## config.mk

```make
export PLATFORM = ihp-sg13g2
export DESIGN_NAME = cache_ctrl
export DESIGN_NICKNAME = d
export VERILOG_FILES = /design/src/rtl/cache_ctrl.sv
export SDC_FILE = /design/constraint.sdc
export NUM_CORES = 1
export LEC_CHECK = 0
export ABC_AREA = 1
export BUFFER_PORTS_ARGS = -buffer_cell sg13g2_buf_1
export CORE_MARGIN = 22
export CORE_UTILIZATION = 30
export DETAILED_ROUTE_END_ITERATION = 6
export GPL_ROUTABILITY_DRIVEN = 0
export PLACE_DENSITY = 0.6
export SYNTH_ARGS = -nofsm -noshare
export SYNTH_HDL_FRONTEND = slang
export SYNTH_SLANG_ARGS = --single-unit
```

## constraint.sdc

```tcl
create_clock -name clk -period 3.3 [get_ports clk]
set_clock_uncertainty 0.05 [all_clocks]
set_input_delay 0.66 -clock clk [delete_from_list [all_inputs] [get_ports clk]]
set_output_delay 0.66 -clock clk [all_outputs]
set_load 0.1 [all_outputs]
```

## src/rtl/cache_ctrl.sv

```systemverilog
// Cache management unit for a 2-way, 32-set, 4-word-line data cache: hit/miss handling,
// dirty-victim write-back and word-by-word line refill over a req/ack memory bus.
module cache_ctrl #(
   parameter int ADDR_BITS  = 32,
   parameter int TAG_BITS   = 23,
   parameter int SET_NUM    = 32,
   parameter int LINE_WORDS = 4
) (
   input  logic                 clk,
   input  logic                 rst,
   input  logic                 cpu_req,
   input  logic                 cpu_we,
   input  logic [ADDR_BITS-1:0] cpu_addr,
   input  logic [2:0]           cpu_u_b_h_w,
   input  logic [31:0]          cpu_din,
   output logic [31:0]          cpu_dout,
   output logic                 cpu_stall,
   output logic [ADDR_BITS-1:0] cache_addr,
   output logic                 cache_load,
   output logic                 cache_edit,
   output logic                 cache_store,
   output logic                 cache_invalid,
   output logic [2:0]           cache_u_b_h_w,
   output logic [31:0]          cache_din,
   input  logic                 cache_hit,
   input  logic                 cache_valid,
   input  logic                 cache_dirty,
   input  logic [TAG_BITS-1:0]  cache_tag,
   input  logic [31:0]          cache_dout,
   output logic                 mem_cs,
   output logic                 mem_we,
   output logic [ADDR_BITS-1:0] mem_addr,
   output logic [31:0]          mem_dout,
   input  logic [31:0]          mem_din,
   input  logic                 mem_ack
);

   localparam int SET_BITS  = $clog2(SET_NUM);
   localparam int WORD_BITS = $clog2(LINE_WORDS);
   localparam int OFF       = WORD_BITS + 2;

   typedef enum logic [2:0] {INIT, IDLE, CHECK, WB_RD, WB_WR, FILL, REFILL} state_t;

   state_t                state_q, state_d;
   logic [SET_BITS-1:0]   set_cnt_q, set_cnt_d;
   logic [WORD_BITS-1:0]  word_cnt_q, word_cnt_d;
   logic [TAG_BITS-1:0]   victim_tag_q, victim_tag_d;
   logic [31:0]           wb_data_q, wb_data_d;
   logic                  wb_fresh_q, wb_fresh_d;
   logic [ADDR_BITS-1:0]  line_addr;

   assign line_addr     = {cpu_addr[ADDR_BITS-1:OFF], word_cnt_q, 2'b00};
   assign cpu_dout      = cache_dout;
   assign cache_u_b_h_w = cpu_u_b_h_w;

   always_ff @(posedge clk or posedge rst) begin
      if (rst) begin
         state_q      <= INIT;
         set_cnt_q    <= '0;
         word_cnt_q   <= '0;
         victim_tag_q <= '0;
         wb_data_q    <= '0;
         wb_fresh_q   <= 1'b0;
      end else begin
         state_q      <= state_d;
         set_cnt_q    <= set_cnt_d;
         word_cnt_q   <= word_cnt_d;
         victim_tag_q <= victim_tag_d;
         wb_data_q    <= wb_data_d;
         wb_fresh_q   <= wb_fresh_d;
      end
   end

   always_comb begin
      state_d       = state_q;
      set_cnt_d     = set_cnt_q;
      word_cnt_d    = word_cnt_q;
      victim_tag_d  = victim_tag_q;
      wb_data_d     = wb_data_q;
      wb_fresh_d    = 1'b0;
      cpu_stall     = cpu_req;
      cache_addr    = '0;
      cache_load    = 1'b0;
      cache_edit    = 1'b0;
      cache_store   = 1'b0;
      cache_invalid = 1'b0;
      cache_din     = cpu_din;
      mem_cs        = 1'b0;
      mem_we        = 1'b0;
      mem_addr      = '0;
      mem_dout      = '0;

      case (state_q)
         INIT: begin
            cache_invalid                = ~rst;
            cache_addr[OFF +: SET_BITS]  = set_cnt_q;
            set_cnt_d                    = set_cnt_q + SET_BITS'(1);
            if (set_cnt_q == SET_BITS'(SET_NUM - 1))
               state_d = IDLE;
         end
         IDLE: begin
            cache_addr = cpu_addr;
            cache_load = cpu_req & ~cpu_we;
            cache_edit = cpu_req & cpu_we;
            if (cpu_req)
               state_d = CHECK;
         end
         CHECK: begin
            cpu_stall = ~cache_hit;
            if (cache_hit) begin
               state_d = IDLE;
            end else begin
               word_cnt_d = '0;
               if (cache_valid && cache_dirty) begin
                  victim_tag_d = cache_tag;
                  state_d      = WB_RD;
               end else begin
                  state_d = FILL;
               end
            end
         end
         WB_RD: begin
            cache_addr = line_addr;
            wb_fresh_d = 1'b1;
            state_d    = WB_WR;
         end
         // First WB_WR cycle forwards the freshly read word; later cycles replay the held copy.
         WB_WR: begin
            cache_addr = line_addr;
            mem_cs     = 1'b1;
            mem_we     = 1'b1;
            mem_addr   = {victim_tag_q, cpu_addr[OFF+SET_BITS-1:OFF], word_cnt_q, 2'b00};
            mem_dout   = wb_fresh_q ? cache_dout : wb_data_q;
            wb_data_d  = mem_dout;
            if (mem_ack) begin
               if (word_cnt_q == '1) begin
                  word_cnt_d = '0;
                  state_d    = FILL;
               end else begin
                  word_cnt_d = word_cnt_q + WORD_BITS'(1);
                  state_d    = WB_RD;
               end
            end
         end
         FILL: begin
            cache_addr = line_addr;
            cache_din  = mem_din;
            mem_cs     = 1'b1;
            mem_addr   = line_addr;
            if (mem_ack) begin
               cache_store = 1'b1;
               if (word_cnt_q == '1)
                  state_d = REFILL;
               else
                  word_cnt_d = word_cnt_q + WORD_BITS'(1);
            end
         end
         REFILL: begin
            state_d = IDLE;
         end
         default: begin
            state_d = INIT;
         end
      endcase
   end

endmodule

```

Word-level counts from Yosys, hierarchy flattened
Cells that the tools add are included.
{"block": "totals", "mem_bits_ro": 0, "output_inout_bits": 170, "inputBits": 162, "latchBits": 0, "mem_count": 0, "wordCells": 68, "ff_bits": 66, "ramBits": 0}
{"block": "classes", "n_addsub": 2, "reduce_logical": 9, "n_shift": 0, "n_bitwise": 5, "mux": 31, "n_mul": 0, "n_lt_le_gt_ge": 0, "div": 0, "eq_ne": 15}
{"cell": "$mux 32", "count": 3}
{"cell": "$pmux 32 s2", "count": 1}
{"cell": "$mux 3", "count": 8}
{"cell": "$mux 23", "count": 1}
{"cell": "$pmux 3 s7", "count": 1}
{"cell": "$ne 2x2->1 const B", "count": 7}
{"cell": "$mux 2", "count": 5}
{"cell": "$pmux 5 s2", "count": 1}
{"cell": "$reduce_and 5->1", "count": 2}
{"cell": "$eq 3x3->1 const B", "count": 3}
{"cell": "$mux 1", "count": 9}
{"cell": "$pmux 4 s2", "count": 1}
{"cell": "$eq 3x2->1 const B", "count": 2}
{"cell": "$pmux 2 s3", "count": 1}
{"cell": "$add 5x1->5 const B", "count": 1}
{"cell": "$eq 5x5->1 const B", "count": 1}
{"cell": "$reduce_or 4->1", "count": 1}
{"cell": "$eq 3x1->1 const B", "count": 1}
{"cell": "$logic_not 3->1", "count": 1}
{"cell": "$not 1->1", "count": 3}
{"cell": "$reduce_and 3->1", "count": 1}
{"cell": "$reduce_bool 3->1", "count": 1}
{"cell": "$reduce_or 3->1", "count": 1}
{"cell": "$add 2x1->2 const B", "count": 1}
{"cell": "4 further kinds", "count": 5}

Longest topological paths before layout
Gate-level depths: netlist of run 1.
{"block": "depth", "depth_word": 4, "depth_mapped": 8, "ltp_nobuf": 8}

Worst setup path after synthesis of run 1
No wires, ideal clock.
{"block": "synth_path", "kind": "input port to output port", "startpoint": "input port cpu_req", "endpoint": "output port cache_load", "path_buffers": 0, "required_time_ns": 2.590, "path_stages": 2, "arrival_ns": 1.641, "setup_slack_ns": 0.949, "cell_sequence": "inv_1 > nor3_1"}
{"block": "synth_via", "elab_chain_cells": 2}
{"item": "start, declared", "line_no": "11", "rtl": "input logic cpu_req,"}
{"item": "$and 1x1->1", "line_no": "103", "rtl": "cache_load = cpu_req & ~cpu_we;"}
{"item": "$mux 1", "line_no": "93", "rtl": "case (state_q)"}
{"item": "end, declared", "line_no": "19", "rtl": "output logic cache_load,"}
No other way between the ends.

Worst setup path after layout of run 1
{"block": "layout_path", "startpoint": "register state_q[1]", "endpoint": "output port mem_dout[21]"}
{"block": "layout_via", "elab_chain_cells": 2}
{"item": "start, declared", "line_no": "44", "rtl": "state_t state_q, state_d;"}
{"item": "start signal, assigned", "line_no": "65", "rtl": "state_q <= state_d;"}
{"item": "$eq 3x3->1", "line_no": "93"}
{"item": "$mux 32", "line_no": "93"}
{"item": "end, declared", "line_no": "33", "rtl": "output logic [31:0] mem_dout,"}
No other way between the ends.

==> results of run 1 <==
registers in the layout (all words and copies together), names as in the netlist:
register and flops:
word_cnt_q 2, wb_fresh_q 1, wb_data_q 32, state_q 3, set_cnt_q 5, victim_tag_q 23
metal layers:
metal / part of all wire [%] / vias to the layer above
Metal5: 0 / -
Metal4: 1.8 / 0
Metal3: 43 / 43
Metal2: 55 / 1918
Metal1: - / 2480
worst min-delay path, cell delays in order, from the launching register on:
cell and delay [ns]:
dfrbpq_1 0.18, nand2_1 0.04, o21ai_1 0.04
through the flow:
stage / hold WS [ns] / power (mW) / utilization, % / setup WS (ns)
final: 0.236 / 5.17 / 43.1 / 0.505
after global placement: 0.230 / 4.15 / 39.7 / 0.867
after CTS: 0.239 / 5.22 / 43.1 / 0.460
after detailed placement: 0.231 / 4.16 / 39.7 / 0.788
after global routing: 0.255 / 5.39 / 43.1 / 0.238
after floorplan: 0.216 / 3.70 / - / 0.949
worst max path at each step:
stage | cells after the start | endpoint | startpoint | slack [ns]
after floorplan | 2 | cache_load | cpu_req | 0.95
after global placement | 10 | mem_dout[20] | state_q[1]$_DFFE_PP0P_ | 0.87
after detailed placement | 10 | mem_dout[10] | state_q[1]$_DFFE_PP0P_ | 0.79
after CTS | 10 | mem_dout[19] | state_q[1]$_DFFE_PP0P_ | 0.46
after global routing | 10 | mem_dout[10] | state_q[1]$_DFFE_PP0P_ | 0.24
final | 10 | mem_dout[21] | state_q[1]$_DFFE_PP0P_ | 0.50
cell families (layout without fill, tap and decap cells):
kind of cell    Yosys count  in the layout  share of synthesized area (%)
compound gates          123            123                           16.3
simple gates            200            200                           20.1
mux                      32             32                           7.65
flops                    66             66                           42.6
other cells               1              2                         0.0957
xor+xnor                  5              5                          0.957
buf+inv                 134            477                           12.3
final cells by class:
| type | instances | area [sq um] | area share [%] |
|---|---|---|---|
| Clock inverter | 14 | 76.2 | 0.718 |
| Clock buffer | 17 | 749 | 7.06 |
| Multi-Input combinational cell | 360 | 3410 | 32.1 |
| Tie cell | 2 | 14.5 | 0.137 |
| Sequential cell | 66 | 3230 | 30.5 |
| Timing Repair Buffer | 382 | 2770 | 26.1 |
| Inverter | 64 | 352 | 3.32 |
power breakdown:
group          internal [mW]  switching [mW]
Combinational          0.481            2.06
Clock                  0.737           0.302
Sequential              1.48           0.106
layout by cell type, fill, tap and decap left out:
| cell type | synthesis | final |
|---|---|---|
| a22oi_1 | 1 | 1 |
| buf_1 | 48 | 382 |
| nand4_1 | 1 | 1 |
| inv_2 | 2 | 2 |
| nand2b_1 | 1 | 1 |
| mux2_1 | 32 | 32 |
| nand2_1 | 136 | 136 |
| nor2_1 | 37 | 37 |
| nor2_2 | 1 | 1 |
| a21o_1 | 32 | 32 |
| and3_1 | 1 | 1 |
| nor3_2 | 2 | 2 |
| nor3_1 | 3 | 3 |
| buf_16 | 0 | 16 |
| xnor2_1 | 4 | 4 |
| dfrbpq_1 | 66 | 66 |
| o21ai_1 | 51 | 51 |
| tielo | 1 | 2 |
| a21oi_1 | 39 | 39 |
| inv_1 | 62 | 76 |
| nand3_1 | 8 | 8 |
| buf_8 | 1 | 1 |
| xor2_1 | 1 | 1 |
| nor2b_1 | 10 | 10 |
==> results.py, run 1 <==
metrics = {
    "outcome": {
        "status": "finished, violations left",
        "violations": "fanout limit",
    },
    "pwr": {
        "leakagePower_nw": 915,
        "ir_drop_mv": 13.7,
        "p_per_area_mw_per_mm2": 487,
    },
    "synth": {
        "synth_area_leaders": "dfrbpq_1 43%, nand2_1 13%, mux2_1 7.7%, o21ai_1 6.1%, a21o_1 5.4%",
        "synth.distinct_cells": 25,
        "syn_inst": 561,
        "yosysMostFrequentCell": "nand2_1",
        "yosys_warnings": 1,
        "synth_top_area_share_pct": 42.6,
        "syn_avg_cell_area_sq_um": 13.5,
        "synth-main-ff-cell": "dfrbpq_1",
        "synth.largest_area_cell": "dfrbpq_1",
        "synth-seq-cells": 66,
        "synth_seq_area_share_pct": 42.6,
        "synth_common_cells": "136 x nand2_1, 66 x dfrbpq_1, 62 x inv_1, 51 x o21ai_1, 48 x buf_1",
        "syn_area_sq_mm": 0.00759,
    },
    "critical_path": {
        "ff2ff_path_depth": 10,
        "start_kind": "register",
        "crit_arrival_ns": 2.09,
        "critical_path_class": "register to output port",
        "end_kind": "output port",
        "rrSetupSlack_ns": 1.61,
        "critical_path.top_delay_family": "buffers and inverters",
        "cp_common_cell": "buf_1",
        "path_cells": "inv_2 -> nand2_1 -> buf_1 -> nor2_2 -> inv_2 -> buf_1 -> buf_1 -> buf_1 -> a21oi_1 -> buf_1",
        "slowest_stage": "buf_1",
        "r2r_start": "state_q[1]$_DFFE_PP0P_",
        "cp_num_buf_inv": 7,
        "critPathRequiredTime_ns": 2.59,
        "slowest_delay_ns": 0.37,
        "critical_path_peak_fanout": 8,
        "rr_endpoint": "wb_data_q[21]$_DFFE_PP0P_",
    },
    "final_layout": {
        "final_layout_size_suffix_gt1_share_pct": 2.43,
        "final_cell_area_sq_mm": 0.0106,
        "syn_to_final_growth_pct": 39.8,
        "finalNonFillerCells": 905,
        "fin_nets": 1055,
        "n_antenna_cell": 0,
        "n_fill_cell": 1626,
    },
    "cts": {
        "htree_levels": 4,
        "clk_pin_slew_ns": 0.03,
        "clkSinkCount": 66,
        "hold_buffers": 0,
        "cts_setup_buffers": 0,
        "clk_path_buf_depth": 2,
        "cts-root-buf": "buf_8",
        "cts_resized": 0,
        "cts_tree": "built",
        "cts_buffers": 17,
        "clk_latency_ns": 0.29,
    },
    "drt": {
        "drt_iter0_markers": 90,
        "detail_route.drc_violations": 0,
        "drt_wl_total_um": 24300,
        "final_antenna_net_count": 0,
        "viasPerCell": 4.91,
        "drt_pass1_iterations": 4,
        "dr_wl_metal4_um": 433,
        "wl_metal2_um": 13400,
        "metal3_length_um": 10400,
        "wire_per_inst_um": 26.8,
        "detailroute.via_count": 4441,
    },
    "timing": {
        "timing.final.crit_share_pct": 84.7,
        "setup_viol_count_final": 0,
        "period_minus_slack_ns": 2.80,
        "setup_tns_ns": 0,
        "max_freq_mhz": 358,
        "hold_violations": 0,
        "tightestPinTransition_ns": 0.467,
        "slew_viol_final": 0,
        "rsz0062_at_grt": "no",
        "max_slew_margin_pct": 81.4,
        "drv_fanout": 1,
    },
    "flow_run": {
        "drv_cap": 0,
    },
    "place": {
        "place_area_sq_mm": 0.00978,
        "dp.cells": 874,
        "dp.final_hpwl_um": 21400,
        "io_buffers": 323,
    },
    "die": {
        "initial_core_util_pct": 30.8,
        "dieArea_sq_mm": 0.0412,
        "core-area_sq_mm": 0.0246,
        "ios": 332,
        "die_h_um": 203,
        "num_rows": 41,
        "fp.dieW_um": 203,
        "nWellTaps": 0,
    },
    "hold_path": {
        "min_from": "victim_tag_q[13]$_DFFE_PP0P_",
        "holdPathStages": 2,
        "hold_class": "register to register",
        "min_to": "victim_tag_q[13]$_DFFE_PP0P_",
    },
    "grt": {
        "gr-usage-metal2_pct": 19.3,
        "grtUsagemetal4_pct": 0,
        "grt_pass1_vias": 4762,
        "track_usage_pct": 7.73,
        "grt_overflow_total": 0,
        "grt_max_degree": 17,
        "grt_use_metal3_pct": 12.4,
        "grt_busiest_layer": "Metal2",
        "antenna_found_initial": 0,
        "grt_pass1_wl_um": 35500,
    },
}
Power figures use the tool's default switching activity.
==> run 2: changes to the inputs <==
--- a/config.mk
+++ b/config.mk
@@ -5,13 +5,13 @@
 export SDC_FILE = /design/constraint.sdc
 export NUM_CORES = 1
 export LEC_CHECK = 0
-export ABC_AREA = 1
+export ABC_AREA = 0
 export BUFFER_PORTS_ARGS = -buffer_cell sg13g2_buf_1
 export CORE_MARGIN = 22
 export CORE_UTILIZATION = 30
 export DETAILED_ROUTE_END_ITERATION = 6
 export GPL_ROUTABILITY_DRIVEN = 0
-export PLACE_DENSITY = 0.6
+export PLACE_DENSITY = 0.61
 export SYNTH_ARGS = -nofsm -noshare
 export SYNTH_HDL_FRONTEND = slang
 export SYNTH_SLANG_ARGS = --single-unit
==> constraint.sdc (replaced) <==
create_clock -name clk -period 2.24 [get_ports clk]
set_clock_uncertainty 0.05 [all_clocks]
set_input_delay 0.448 -clock clk [delete_from_list [all_inputs] [get_ports clk]]
set_output_delay 0.448 -clock clk [all_outputs]
set_load 0.1 [all_outputs]
==> run 2 against run 1 <==
  * The run still ends with fanout limit unresolved
  * Power grew 70%
  * Area after synthesis is 4.2% higher
  * Critical endpoint is now mem_addr[9]
  * Register-to-register slack worse by 1.0 ns
==> results.py, run 2 <==
metrics = {
    "outcome": {
        "status": "finished, violations left",
        "violations": "fanout limit",
    },
    "final_layout": {
        "mostFrequentLayoutCells": "274 x buf_1, 87 x mux2_1, 66 x dfrbpq_1",
        "reg_top3": "wb_data_q x32, victim_tag_q x23, set_cnt_q x5",
        "final_cell_area_sq_mm": 0.0119,
        "final_layout_size_suffix_gt1_share_pct": 15.7,
        "fin_nets": 1002,
        "n_antenna_cell": 0,
        "finalNonFillerCells": 852,
        "syn_to_final_growth_pct": 50.5,
        "fin_util_pct": 46.3,
        "largest_reg_flops": 32,
        "top_register": "wb_data_q",
        "final_common_cell": "buf_1",
    },
    "grt": {
        "grt_pass1_wl_um": 34900,
        "antenna_found_initial": 0,
        "grt_pass1_vias": 4742,
        "track_usage_pct": 7.41,
        "grt_max_degree": 17,
        "grt_overflow_total": 0,
    },
    "cts": {
        "clk_pin_slew_ns": 0.03,
        "clk_path_buf_depth": 2,
        "cts-root-buf": "buf_8",
        "clk_latency_ns": 0.28,
        "cts_tree": "built",
        "clkSinkCount": 66,
        "cts_buffers": 17,
        "htree_levels": 4,
    },
    "critical_path": {
        "critPathRequiredTime_ns": 1.74,
        "end_kind": "output port",
        "start_kind": "register",
        "critical_path_class": "register to output port",
        "crit_arrival_ns": 1.57,
        "critical_path_peak_fanout": 8,
    },
    "place": {
        "place_ws_ns": 0.368,
        "dp.cells": 821,
        "io_buffers": 323,
        "dp.final_hpwl_um": 21400,
        "place_area_sq_mm": 0.0111,
    },
    "synth": {
        "synth-main-ff-cell": "dfrbpq_1",
        "syn_avg_cell_area_sq_um": 15.4,
        "synth.distinct_cells": 29,
        "synth_top_area_share_pct": 40.9,
        "synth.largest_area_cell": "dfrbpq_1",
        "syn_inst": 512,
        "synth_area_leaders": "dfrbpq_1 41%, mux2_1 20%, a21oi_1 6.9%, nand2_1 5.3%, buf_1 5.1%",
        "synth_common_cells": "87 x mux2_1, 66 x dfrbpq_1, 60 x a21oi_1, 58 x nand2_1, 56 x buf_1",
        "synth_seq_area_share_pct": 40.9,
        "synth-seq-cells": 66,
        "yosys_warnings": 1,
        "syn_area_sq_mm": 0.00790,
        "yosysMostFrequentCell": "mux2_1",
    },
    "hold_path": {
        "hold_class": "register to register",
    },
    "drt": {
        "detailroute.via_count": 4341,
        "wire_per_inst_um": 28.8,
        "drt_pass1_iterations": 4,
        "viasPerCell": 5.10,
        "drt_iter0_markers": 134,
        "drt_wl_total_um": 24500,
        "final_antenna_net_count": 0,
        "detail_route.drc_violations": 0,
    },
    "pwr": {
        "leakagePower_nw": 953,
        "ir_drop_mv": 12.1,
        "p_per_area_mw_per_mm2": 740,
        "power.total_mw": 8.80,
    },
    "die": {
        "initial_core_util_pct": 30.8,
        "core-area_sq_mm": 0.0257,
        "die_h_um": 206,
        "ios": 332,
        "dieArea_sq_mm": 0.0426,
        "num_rows": 42,
        "nWellTaps": 0,
        "fp.dieW_um": 206,
    },
    "timing": {
        "period_minus_slack_ns": 2.07,
        "drv_fanout": 1,
        "max_freq_mhz": 484,
        "slew_viol_final": 0,
        "hold_violations": 0,
        "tightestPinTransition_ns": 0.462,
        "hold_slack_ns": 0.248,
        "max_slew_margin_pct": 81.6,
        "rsz0062_at_grt": "no",
        "fin_ws_ns": 0.174,
        "timing.final.crit_share_pct": 92.2,
        "setup_viol_count_final": 0,
        "setup_tns_ns": 0,
    },
    "flow_run": {
        "drv_cap": 0,
    },
}
-- run 2: cell types whose count changed in the layout (fill, tap and decap cells not counted), sizes merged, moves of 21 or more --
| cell | change |
|---|---|
| and2 | +38 |
| nand2 | -76 |
| a21o | -31 |
| a21oi | +21 |
| mux2 | +55 |
| nor2b | +25 |
| o21ai | -42 |
| inv | -53 |
-- run 2: layer usage --
metal	track usage, %	wire length [um]	vias to the layer above
Metal3	12.8	11800	20
Metal2	17.3	12600	1935
Metal4	0.0105	89	0
Metal5	0	0	-
Metal1	-	-	2386
-- run 2: cell families after synthesis --
family	share of synthesized area, %
AND/OR/NAND/NOR	19.3
multiplexers	20.0
buffers and inverters	9.19
AO/OA/AOI/OAI	9.64
flip-flops	40.9
XOR/XNOR	0.919
other	0.0919
-- run 2: area by class of cell --
class,count,area (sq um)
Clock buffer,17,749
Clock inverter,14,76.2
Fill cell,1561,13800
Inverter,11,65.3
Multi-Input combinational cell,358,3940
Sequential cell,66,3230
Tie cell,2,14.5
Timing Repair Buffer,384,3820
-- run 2: timing repair --
| item | CTS | global route |
|---|---|---|
| endpoints found under the setup margin | 0 | 23 |
| setup buffers | 0 | 0 |
| hold buffers | 0 | 0 |
| resized for setup | 0 | 2 |
-- run 2: report_power, final --
part | switching, mW | internal [mW] | total [mW]
registers | 0.213 | 2.40 | 2.61
clock network | 0.449 | 1.08 | 1.53
logic | 3.19 | 1.46 | 4.66
-- run 2: path summary, 6_finish.rpt --
kind,start,end,slack [ns],cells after the start
min in group asynchronous,rst,set_cnt_q[4]$_DFFE_PP0P_,0.41,2
worst min-delay path,set_cnt_q[1]$_DFFE_PP0P_,set_cnt_q[1]$_DFFE_PP0P_,0.25,1
max in group asynchronous,rst,wb_data_q[22]$_DFFE_PP0P_,1.08,5
worst max register to register,state_q[1]$_DFFE_PP0P_,wb_data_q[5]$_DFFE_PP0P_,0.60,9
worst min register to register,set_cnt_q[1]$_DFFE_PP0P_,set_cnt_q[1]$_DFFE_PP0P_,0.25,1
worst max-delay path,state_q[1]$_DFFE_PP0P_,mem_addr[9],0.17,7
-- run 2: critical path: stages, from the launching register on --
cell and delay, ns:
dfrbpq_1 0.23, nand2b_1 0.12, buf_2 0.15, buf_1 0.18
buf_1 0.19, buf_1 0.19, a21oi_1 0.09, buf_8 0.13
==> run 3: changes to the inputs <==
--- a/config.mk
+++ b/config.mk
@@ -9,6 +9,7 @@
 export BUFFER_PORTS_ARGS = -buffer_cell sg13g2_buf_1
 export CORE_MARGIN = 22
 export CORE_UTILIZATION = 30
+export CTS_BUF_LIST = sg13g2_buf_4 sg13g2_buf_8
 export DETAILED_ROUTE_END_ITERATION = 6
 export GPL_ROUTABILITY_DRIVEN = 0
 export PLACE_DENSITY = 0.61
==> run 3 against run 2 <==
  * The flow still finishes with violations (fanout limit)
  * Critical path depth unchanged
  * Register-to-register slack about the same
  * Clock-buffer cell count unchanged
  * Sequential share of layout area up 0.82 points
  * Cell count unchanged
  * Highest routed layer unchanged
==> results.py, run 3 (synthesized netlist as in run 2, its figures left out) <==
metrics = {
    "outcome": {
        "status": "finished, violations left",
        "violations": "fanout limit",
    },
    "timing": {
        "max_freq_mhz": 480,
        "rsz0062_at_grt": "no",
        "setup_viol_count_final": 0,
        "max_slew_margin_pct": 81.8,
        "setup_tns_ns": 0,
        "period_minus_slack_ns": 2.08,
        "slew_viol_final": 0,
        "hold_slack_ns": 0.256,
        "timing.final.crit_share_pct": 92.9,
        "tightestPinTransition_ns": 0.457,
        "hold_violations": 0,
        "drv_fanout": 1,
    },
    "place": {
        "dp.final_hpwl_um": 21400,
        "dp.cells": 821,
        "io_buffers": 323,
        "place_area_sq_mm": 0.0111,
    },
    "final_layout": {
        "mostFrequentLayoutCells": "275 x buf_1, 87 x mux2_1, 66 x dfrbpq_1",
        "final_layout_size_suffix_gt1_share_pct": 15.6,
        "syn_to_final_growth_pct": 46.1,
        "reg_top3": "wb_data_q x32, victim_tag_q x23, set_cnt_q x5",
        "fin_nets": 1002,
        "n_fill_cell": 1588,
        "n_antenna_cell": 0,
        "final_cell_area_sq_mm": 0.0115,
        "top_register": "wb_data_q",
        "largest_reg_flops": 32,
        "final_common_cell": "buf_1",
        "finalNonFillerCells": 852,
    },
    "pwr": {
        "p_per_area_mw_per_mm2": 710,
        "leakagePower_nw": 964,
        "power.total_mw": 8.20,
        "ir_drop_mv": 6.03,
    },
    "cts": {
        "clk_pin_slew_ns": 0.03,
        "clkSinkCount": 66,
        "cts_resized": 0,
        "cts_tree": "built",
        "hold_buffers": 0,
        "cts_setup_buffers": 0,
        "cts_buffers": 17,
        "clk_latency_ns": 0.22,
        "clk_path_buf_depth": 2,
        "htree_levels": 4,
        "cts-root-buf": "buf_8",
    },
    "grt": {
        "grt_max_degree": 17,
        "grt_pass1_vias": 4750,
        "track_usage_pct": 7.40,
        "grt_pass1_wl_um": 34900,
        "antenna_found_initial": 0,
        "grt_overflow_total": 0,
    },
    "critical_path": {
        "critical_path_class": "register to output port",
        "slowest_delay_ns": 0.24,
        "end_kind": "output port",
        "critPathRequiredTime_ns": 1.74,
        "critical_path_peak_fanout": 8,
        "start_kind": "register",
        "slowest_stage": "dfrbpq_1",
        "cp_common_cell": "buf_1",
        "cp_num_buf_inv": 5,
        "critical_path.top_delay_family": "buffers and inverters",
        "crit_arrival_ns": 1.58,
        "path_cells": "nand2b_1 -> buf_1 -> buf_1 -> buf_1 -> buf_1 -> a21oi_1 -> buf_8",
    },
    "drt": {
        "final_antenna_net_count": 0,
        "drt_wl_total_um": 24500,
        "viasPerCell": 5.07,
        "drt_pass1_iterations": 4,
        "metal3_length_um": 11700,
        "detail_route.drc_violations": 0,
        "wl_metal2_um": 12700,
        "drt_iter0_markers": 163,
        "detailroute.via_count": 4321,
        "wire_per_inst_um": 28.7,
        "dr_wl_metal4_um": 94,
    },
    "die": {
        "ios": 332,
        "core-area_sq_mm": 0.0257,
        "die_h_um": 206,
        "num_rows": 42,
        "initial_core_util_pct": 30.8,
        "nWellTaps": 0,
        "fp.dieW_um": 206,
        "dieArea_sq_mm": 0.0426,
    },
    "hold_path": {
        "hold_class": "register to register",
    },
    "flow_run": {
        "drv_cap": 0,
    },
}
-- run 3: worst paths after layout --
check	slack (ns)	to	depth (start not counted)	start
hold / removal	0.26	set_cnt_q[4]$_DFFE_PP0P_	1	set_cnt_q[4]$_DFFE_PP0P_
setup / recovery	0.16	mem_addr[9]	7	state_q[1]$_DFFE_PP0P_
setup reg to reg	0.59	wb_data_q[5]$_DFFE_PP0P_	9	state_q[1]$_DFFE_PP0P_
max in group asynchronous	1.01	wb_data_q[10]$_DFFE_PP0P_	5	rst
hold reg to reg	0.26	set_cnt_q[4]$_DFFE_PP0P_	1	set_cnt_q[4]$_DFFE_PP0P_
min in group asynchronous	0.47	set_cnt_q[4]$_DFFE_PP0P_	2	rst
-- run 3: where the power goes --
group          internal [mW]  total [mW]  switching, mW
logic                   1.46        4.65           3.19
clock network          0.570       0.935          0.364
registers               2.40        2.61          0.213
total                   4.43        8.20           3.76
-- run 3: metal layers --
| layer | GRT usage [%] | up-vias | share of wire (%) |
|---|---|---|---|
| Metal1 | - | 2382 | - |
| Metal2 | 17.4 | 1918 | 52 |
| Metal3 | 12.7 | 21 | 48 |
| Metal4 | 0.0105 | 0 | 0.38 |
| Metal5 | 0 | - | 0 |
-- run 3: area by class of cell --
class                           instances  area [sq um]  share of cell area [%]
Multi-Input combinational cell        358          3940                    34.1
Timing Repair Buffer                  384          3810                    33.0
Tie cell                                2          14.5                   0.126
Clock buffer                           17           401                    3.47
Sequential cell                        66          3230                    28.0
Inverter                               11          65.3                   0.566
Clock inverter                         14          76.2                   0.660
-- run 3: worst register-to-register path, stage delays in order (launching register included) --
cell and delay, ns:
dfrbpq_1 0.22, nor2_2 0.10, nand2_2 0.15, buf_4 0.13
buf_1 0.13, inv_2 0.05, nand2_2 0.12, buf_2 0.18
buf_1 0.21, mux2_1 0.18
-- run 3: metrics by stage --
stage                     setup WS [ns]  util (%)
after floorplan                   0.268         -
after global placement            0.415      43.1
after detailed placement          0.368      43.1
after CTS                         0.121      44.9
after global routing             0.0254      44.9
final                             0.159      44.9
